<file path="src/rtl/rf_write_arbiter_pkg.sv">
// Shared widths and write-port FSM encoding for the register-file write arbiter.
package rf_write_arbiter_pkg;

  localparam int unsigned REG_W = 32;
  localparam int unsigned IDX_W = 5;
  localparam int unsigned NREG  = 32;

  typedef enum logic {
    StIdle  = 1'b0,
    StWrite = 1'b1
  } wr_state_e;

  // Register 0 is hardwired, so index 0 never reserves, clears or stalls.
  function automatic logic idx_nz(input logic [IDX_W-1:0] idx);
    return idx != '0;
  endfunction

endpackage

</file>
<file path="src/rtl/rf_scoreboard.sv">
// Pending-write bitmap: set on reservation, cleared on writeback transfer, plus operand hazard check.
module rf_scoreboard
  import rf_write_arbiter_pkg::*;
(
  input  logic             clk_i,
  input  logic             rst_ni,
  input  logic             set_valid_i,
  input  logic [IDX_W-1:0] set_idx_i,
  input  logic             clr_valid_i,
  input  logic [IDX_W-1:0] clr_idx_i,
  input  logic [IDX_W-1:0] chk_ra_i,
  input  logic [IDX_W-1:0] chk_rb_i,
  input  logic [IDX_W-1:0] chk_rd_i,
  output logic [NREG-1:0]  busy_o,
  output logic             stall_o
);

  logic [NREG-1:0] busy_q, busy_d;

  // Set is applied after clear so a same-edge reservation wins.
  always_comb begin
    busy_d = busy_q;
    if (clr_valid_i && idx_nz(clr_idx_i)) begin
      busy_d[clr_idx_i] = 1'b0;
    end
    if (set_valid_i && idx_nz(set_idx_i)) begin
      busy_d[set_idx_i] = 1'b1;
    end
  end

  always_ff @(posedge clk_i or negedge rst_ni) begin
    if (!rst_ni) begin
      busy_q <= '0;
    end else begin
      busy_q <= busy_d;
    end
  end

  always_comb begin
    stall_o = (busy_q[chk_ra_i] && idx_nz(chk_ra_i)) ||
              (busy_q[chk_rb_i] && idx_nz(chk_rb_i)) ||
              (busy_q[chk_rd_i] && idx_nz(chk_rd_i));
  end

  assign busy_o = busy_q;

endmodule

</file>
<file path="src/rtl/rf_write_arbiter.sv">
// Arbitrates ALU and MEM writebacks onto a single register-file write port, one cycle after accept.
module rf_write_arbiter
  import rf_write_arbiter_pkg::*;
#(
  parameter bit RR_EN = 1'b1
) (
  input  logic             clock,
  input  logic             reset_n,
  input  logic             alu_valid,
  output logic             alu_ready,
  input  logic [IDX_W-1:0] alu_rd,
  input  logic [REG_W-1:0] alu_data,
  input  logic             mem_valid,
  output logic             mem_ready,
  input  logic [IDX_W-1:0] mem_rd,
  input  logic [REG_W-1:0] mem_data,
  input  logic             rsv_valid,
  input  logic [IDX_W-1:0] rsv_rd,
  input  logic [IDX_W-1:0] chk_ra,
  input  logic [IDX_W-1:0] chk_rb,
  input  logic [IDX_W-1:0] chk_rd,
  output logic             chk_stall,
  output logic             rf_le,
  output logic [IDX_W-1:0] rf_rw,
  output logic [REG_W-1:0] rf_pw,
  output logic [NREG-1:0]  busy
);

  wr_state_e        state_q, state_d;
  logic             ptr_q, ptr_d;  // 0: ALU wins next contention, 1: MEM wins
  logic [IDX_W-1:0] rw_q, rw_d;
  logic [REG_W-1:0] pw_q, pw_d;
  logic             alu_gnt, mem_gnt, xfer;
  logic [IDX_W-1:0] sel_rd;
  logic [REG_W-1:0] sel_data;

  // Grants are gated by reset so no output toggles while reset_n is low.
  always_comb begin
    alu_gnt = 1'b0;
    mem_gnt = 1'b0;
    if (reset_n) begin
      if (alu_valid && mem_valid) begin
        if (RR_EN && ptr_q) begin
          mem_gnt = 1'b1;
        end else begin
          alu_gnt = 1'b1;
        end
      end else begin
        alu_gnt = alu_valid;
        mem_gnt = mem_valid;
      end
    end
  end

  assign alu_ready = alu_gnt;
  assign mem_ready = mem_gnt;
  assign xfer      = alu_gnt || mem_gnt;
  assign sel_rd    = mem_gnt ? mem_rd   : alu_rd;
  assign sel_data  = mem_gnt ? mem_data : alu_data;

  always_comb begin
    ptr_d   = ptr_q;
    state_d = StIdle;
    rw_d    = rw_q;
    pw_d    = pw_q;
    if (xfer) begin
      ptr_d = alu_gnt;
    end
    if (xfer && idx_nz(sel_rd)) begin
      state_d = StWrite;
      rw_d    = sel_rd;
      pw_d    = sel_data;
    end
  end

  always_ff @(posedge clock or negedge reset_n) begin
    if (!reset_n) begin
      state_q <= StIdle;
      ptr_q   <= 1'b0;
      rw_q    <= '0;
      pw_q    <= '0;
    end else begin
      state_q <= state_d;
      ptr_q   <= ptr_d;
      rw_q    <= rw_d;
      pw_q    <= pw_d;
    end
  end

  assign rf_le = (state_q == StWrite);
  assign rf_rw = rw_q;
  assign rf_pw = pw_q;

  rf_scoreboard u_scoreboard (
    .clk_i       (clock),
    .rst_ni      (reset_n),
    .set_valid_i (rsv_valid),
    .set_idx_i   (rsv_rd),
    .clr_valid_i (xfer),
    .clr_idx_i   (sel_rd),
    .chk_ra_i    (chk_ra),
    .chk_rb_i    (chk_rb),
    .chk_rd_i    (chk_rd),
    .busy_o      (busy),
    .stall_o     (chk_stall)
  );

endmodule

</file>
<file path="config.mk">
export PLATFORM = asap7
export DESIGN_NAME = rf_write_arbiter
export DESIGN_NICKNAME = d
export VERILOG_FILES = /design/src/rtl/rf_write_arbiter_pkg.sv /design/src/rtl/rf_scoreboard.sv /design/src/rtl/rf_write_arbiter.sv
export SDC_FILE = /design/constraint.sdc
export NUM_CORES = 1
export LEC_CHECK = 0
export BUFFER_PORTS_ARGS = -buffer_cell BUFx2_ASAP7_75t_R
export CAP_MARGIN = 20
export CORE_UTILIZATION = 51
export CORNER = TC
export CTS_CLUSTER_SIZE = 20
export DETAILED_ROUTE_END_ITERATION = 6
export GPL_ROUTABILITY_DRIVEN = 0
export PLACE_DENSITY_LB_ADDON = 0.3
export SLEW_MARGIN = 20
export SYNTH_ARGS = -nofsm -noshare
export SYNTH_HDL_FRONTEND = slang
export SYNTH_SLANG_ARGS = --single-unit
</file>
<file path="constraint.sdc">
# times in ps, capacitances in fF
create_clock -name clock -period 525 [get_ports clock]
set_input_delay 105 -clock clock [delete_from_list [all_inputs] [get_ports clock]]
set_output_delay 105 -clock clock [all_outputs]
set_load 2 [all_outputs]
</file>
### Yosys cells after proc, flatten, opt, wreduce, memory -nomap -nowiden

Index checks and enable logic that the tools add are counted.

| word-level totals | value |
|---|---|
| bits in registers | 71 |
| logic and storage cells | 52 |

| operators by class | value |
|---|---|
| order comparisons | 7 |
| mux-type cells | 21 |
| bitwise logic cells | 3 |
| reduce and logical (&&, ||, !) cells | 16 |

Operators by type and width:

| cell | number |
|---|---|
| $mux W32 | 3 |
| $and A32 B32 Y32 | 1 |
| $not A32 Y32 | 1 |
| $or A32 B32 Y32 | 1 |
| $lt A5 B6 Y1 const B | 5 |
| $reduce_bool A5 Y1 | 5 |
| $bmux W1 S5 | 3 |
| $mux W1 | 12 |
| $demux W1 S5 | 2 |
| $ge A5 B1 Y1 const B | 2 |
| $logic_and A1 B1 Y1 | 8 |
| $mux W5 | 1 |
| $logic_or A1 B1 Y1 | 3 |

### Depth between registers and ports, before layout

| depth | value |
|---|---|
| depth after elaboration | 13 |
| depth in mapped cells | 9 |
| gate-level depth less buffers | 7 |

### By module

A second synthesis with hierarchy kept.

| unflattened totals | value |
|---|---|
| cell total of the unflattened synthesis | 621 |
| area, all modules | 73.964 sq um |

Modules (own cells, without submodules):

| module | instances | cells each | area each (sq um) |
|---|---|---|---|
| rf_scoreboard | 1 | 338 | 39.104 |
| rf_write_arbiter | 1 | 283 | 34.861 |

### Least setup slack after synthesis

OpenSTA, ideal clock, no wires.

| path | value |
|---|---|
| path type | input to output |
| from | in chk_rb[1] |
| to | out chk_stall |
| arrival | 311.6 ps |
| data required time | 420.0 ps |
| slack | 108.4 ps |
| cell stages on the path | 7 |
| buffers on the path | 2 |
| cell sequence | BUFx3 -> BUFx3 -> OA211x2 -> OR3x1 -> AO22x1 -> OR5x1 -> AO211x2 |

| on the way | value |
|---|---|
| word-level cells in the longest chain between the ends | 5 |
| elaborated cells on any way between the ends | 6 |
| those cells by class | mux: 2; reduce/logical: 4 |

RTL lines:

| what | RTL line | RTL |
|---|---|---|
| from (decl) | rf_write_arbiter.sv:20 | `input logic [IDX_W-1:0] chk_rb,` |
| $bmux W1 S5 | rf_scoreboard.sv:41 | `(busy_q[chk_rb_i] && idx_nz(chk_rb_i)) \|\|` |
| $mux W1 (not written as such) | rf_scoreboard.sv:41 |  |
| $logic_and A1 B1 Y1 (*) | rf_scoreboard.sv:41 |  |
| $logic_or A1 B1 Y1 (*) | rf_scoreboard.sv:40 | `stall_o = (busy_q[chk_ra_i] && idx_nz(chk_ra_i)) \|\|` |
| $logic_or A1 B1 Y1 (*) | rf_scoreboard.sv:41 |  |
| to (decl) | rf_write_arbiter.sv:22 | `output logic chk_stall,` |

Mark *: on every way between the ends. The rest lies on a longest branch, timed or not. The select of a mux whose other input is x is not followed.

### Final worst setup path

| path | value |
|---|---|
| from | in chk_rd[0] |
| to | out chk_stall |

| on the way | value |
|---|---|
| word-level cells in the longest chain between the ends | 4 |
| elaborated cells on any way between the ends | 5 |
| those cells by class | mux: 2; reduce/logical: 3 |

RTL lines:

| what | RTL line | RTL |
|---|---|---|
| from (decl) | rf_write_arbiter.sv:21 | `input logic [IDX_W-1:0] chk_rd,` |
| $bmux W1 S5 | rf_scoreboard.sv:42 | `(busy_q[chk_rd_i] && idx_nz(chk_rd_i));` |
| $mux W1 (not written as such) | rf_scoreboard.sv:42 |  |
| $logic_and A1 B1 Y1 (*) | rf_scoreboard.sv:42 |  |
| $logic_or A1 B1 Y1 (*) | rf_scoreboard.sv:41 |  |

Marked as above.

==> summary by stage <==
Worst setup path
Walking the worst path, the cells encountered are BUFx2 -> INVx1 -> OA211x2 -> OR3x1 -> AO22x1 -> OR5x1 -> AO211x2 -> BUFx2. The origin of the critical flop-to-flop path is ptr_q. The biggest cell delay along the critical path is 51 ps. The number of buffers and inverters on the critical path is 3.

The most repeated library cell on the critical path is BUFx2. The cell with the biggest individual delay on the critical path is OA211x2. In this run the number of cells on the critical path is 8. The most critical setup path has its startpoint at chk_rd[0]. The critical path is of the in2out type. Following the worst setup path forward leads to its endpoint at chk_stall.

The kind of cell with the highest combined delay along the critical path is compound AO/OA/AOI/OAI gates. The setup slack on the worst flop-to-flop path is 137 ps. In this run the worst path has a maximum fanout of 18. The reg-to-reg critical path endpoint is rf_pw[16]. The worst register-to-register path has a depth of 6. STA puts the critical path data required time at 420 ps.

The category of the worst setup path launch point is an input port. The worst setup path is captured at a primary output. At the worst endpoint, the arrival time is 381 ps.

Finish
The layout overhead on the synthesized area is 22.0%. The count of non-filler cells in the finished layout is 908. The share of post-route cells with drive strength above 1 is 40.0%. The antenna diode count is 0. The library cells used most frequently in the layout, excluding fill and tap cells, are 171 x BUFx2, 93 x INVx1, 70 x DFFASRHQNx1, 70 x TIEHIx1, 67 x AO21x1.

For this run, the post-layout net count is 914. With fillers left out, the area of the finished cells amounts to 89.5 um2. Leaving out fill and tap cells, the most frequent cell in the layout is BUFx2.

Power and ir drop
The share of total power dissipated in the clock network is 18.5%. The combinational power share is 43.3%. The worst-case IR drop observed on VDD is 1.66 mV. Power spread over the standard cell area amounts to 6570 mW/mm2. The design draws 588 uW. The internal cell power is 366 uW. The net load switching power is 222 uW. The cell leakage power is 62.6 nW. Of the total power, the share spent switching nets is 37.8%. The power share of the sequential group is 38.2%.

Logic synthesis
The post-synthesis cell type count is 37. The share of the Yosys chip area taken by registers is 36.2%. By area the synthesized netlist is led by DFFASRHQNx1 36%, AO21x1 8.0%, AND3x1 6.6%. The dominant synthesized flop cell is DFFASRHQNx1. A synthesized cell averages 0.123 um2. For this run, the number of Yosys warnings is 1. The cell count after synthesis is 598. The dominant cell type by area after synthesis is DFFASRHQNx1. The number of flip-flops and latches in the synthesized netlist is 70. After synthesis, the largest area contributor takes up 36.2% of total cell area. For this run, asynchronously set or reset flops after synthesis account for 100%. Summing every instance area after synthesis gives 73.4 um2.

GRT
Entering global routing, the biggest net connects 74 pins. The number of global-route vias before repair came to 5867. Global routing consumed, over all layers together, 11.1% of the routing resources. The first-pass GRT wire length is 2.80 mm. The total global routing overflow is 0.

Placement
During placement, the flow inserted port buffers numbering 170. Summed over all nets, the half-perimeter wirelength after detailed placement is 1.42 mm. The number of placed instances, taps included, is 892.

The standard cell area after detailed placement is 87.8 um2.

Die
The effective utilization at floorplan is 51.7%. The top-level I/O count is 172. The floorplan has 44 rows.

The core outline area is 142 um2. Measured along the x axis, the die boundary spans 14.0 um. The die outline height is 14.0 um.

The die covers 196 um2.

Routing
The detailed-route wire length is 1.78 mm. The vias per cell is 6.91. The post-route antenna net violation count is 0. The via count is 6274. Dividing the detail-routed wire length by the instance count gives 1.96 um. For this run, the detailed router's first-pass iteration total came to 5. For this block, the initial DRC count from the detailed router was 92.

The post-route DRC violation count is 0.

Run status
The flow ran to the end, and the final reports show no timing, DRC or antenna violations.

Clock network
The number of clock buffers added by TritonCTS is 9. For the worst-skew pair, the clock arrives at the later sink with an insertion delay of 63 ps. CTS saw 70 sinks. The TritonCTS clock tree is built.

The root buffer cell is BUFx4. Once the clock tree was built, the resizer swapped 0 gates to a different size. Clock-pin slew was measured on the worst setup and hold paths at 22 ps. The number of H-tree levels is 3. The number of buffers inserted by post-CTS setup repair is 0. The clock passes through at most 2 buffers.

Buffers inserted to repair hold after CTS numbered 0.

STA
The highest clock rate is 2060 MHz. The final hold violation count is 0. The fraction of the cycle the final worst path needs is 92.5%. Across all hold checks on the routed design, the worst slack comes to 58.4 ps. At the pin with the least slew margin, the transition time is 148 ps. Setup repair after global routing left no endpoint under its margin. In this run the tightest slew margin relative to its limit is 53.9%. The clock period minus final worst setup slack is 486 ps.

The final-report setup violation count is 0. On the final layout, the worst clock skew is 3.25 ps. For the final routed database, the setup TNS stands at 0 ps. The count of pins over their slew limit is 0.

Job
The number of max-capacitance violations reported is 0.

Hold path
The worst hold path belongs to the class reg2reg.
## flip-flops by register name, indices dropped and copies added, names as in the netlist
| signal | cells |
|---|---|
| ptr_q | 1 |
| rf_le | 1 |
| rf_pw | 32 |
| rf_rw | 5 |
| u_scoreboard.busy_o | 31 |
## synth_stat cells, types with 3 or more instances
cell type,number
AND2x2,10
BUFx2,24
AND4x1,6
AO32x1,3
OAI22x1,3
OR4x1,6
OR3x1,32
OAI21x1,26
OR2x2,38
NAND2x1,46
AOI21x1,4
OA21x2,45
BUFx3,3
BUFx12f,5
NOR2x1,3
DFFASRHQNx1,70
INVx1,93
AO21x1,67
OA211x2,36
AND3x1,55
## routing by layer
layer	track usage, %	wire length (um)	part of all wire [%]
M2	22.7	567	32
M3	22.1	848	48
M4	6.00	286	16
M5	3.59	81	4.5
M6	0	0	0
M7	0	0	0
## metrics by stage
step / setup slack [ps] / util (%)
floorplan: 108 / -
global route: 29.1 / 63.1
detailed placement: 41.6 / 61.9
CTS: 41.0 / 63.1
finish: 39.2 / 63.1
global placement: 46.3 / 61.9
## worst register-to-register path, stage delays in order (launching register included)
cell and delay (ps):
DFFASRHQNx1 80, NAND2x2 33, NAND2x2 29, AOI21x1 40, AO31x2 78, INVx5 69
OA21x2 52
## power by group through the flow
stage | sequential (mW) | combinational [mW] | clock [mW]
global placement | 0.227 | 0.252 | 0
global route | 0.227 | 0.268 | 0.114
CTS | 0.224 | 0.256 | 0.109
finish | 0.225 | 0.255 | 0.109
detailed placement | 0.228 | 0.255 | 0
floorplan | 0.221 | 0.188 | 0
## area by class of cell
| type | count | area [um2] |
|---|---|---|
| Multi-Input combinational cell | 395 | 38.7 |
| Clock buffer | 12 | 1.37 |
| Clock inverter | 4 | 0.350 |
| Tie cell | 71 | 3.11 |
| Timing Repair Buffer | 173 | 12.7 |
| Tap cell | 88 | 2.57 |
| Sequential cell | 70 | 26.5 |
| Fill cell | 800 | 52.3 |
| Inverter | 95 | 4.23 |
## logic make-up (layout without fill, tap and decap cells)
kind of cell           count (synthesis)  count (layout)  share of synthesized area, %
DFF                                   70              70                          36.2
other                                  2              71                         0.119
and+or+nand+nor                      203             203                          24.9
AOI/OAI and AO/OA                    192             192                          27.8
buffers and inverters                131             284                          11.0
## worst min path at each step
stage	from	slack, ps	end	cells past startpoint
after floorplan	u_scoreboard.busy_o[1]	56	u_scoreboard.busy_o[1]	1
after global placement	u_scoreboard.busy_o[2]	58	u_scoreboard.busy_o[2]	1
after detailed placement	u_scoreboard.busy_o[2]	58	u_scoreboard.busy_o[2]	1
after CTS	u_scoreboard.busy_o[2]	58	u_scoreboard.busy_o[2]	1
after global routing	u_scoreboard.busy_o[1]	60	u_scoreboard.busy_o[1]	1
final	u_scoreboard.busy_o[2]	58	u_scoreboard.busy_o[2]	1
No activity file was read; power rests on OpenSTA's default activity.
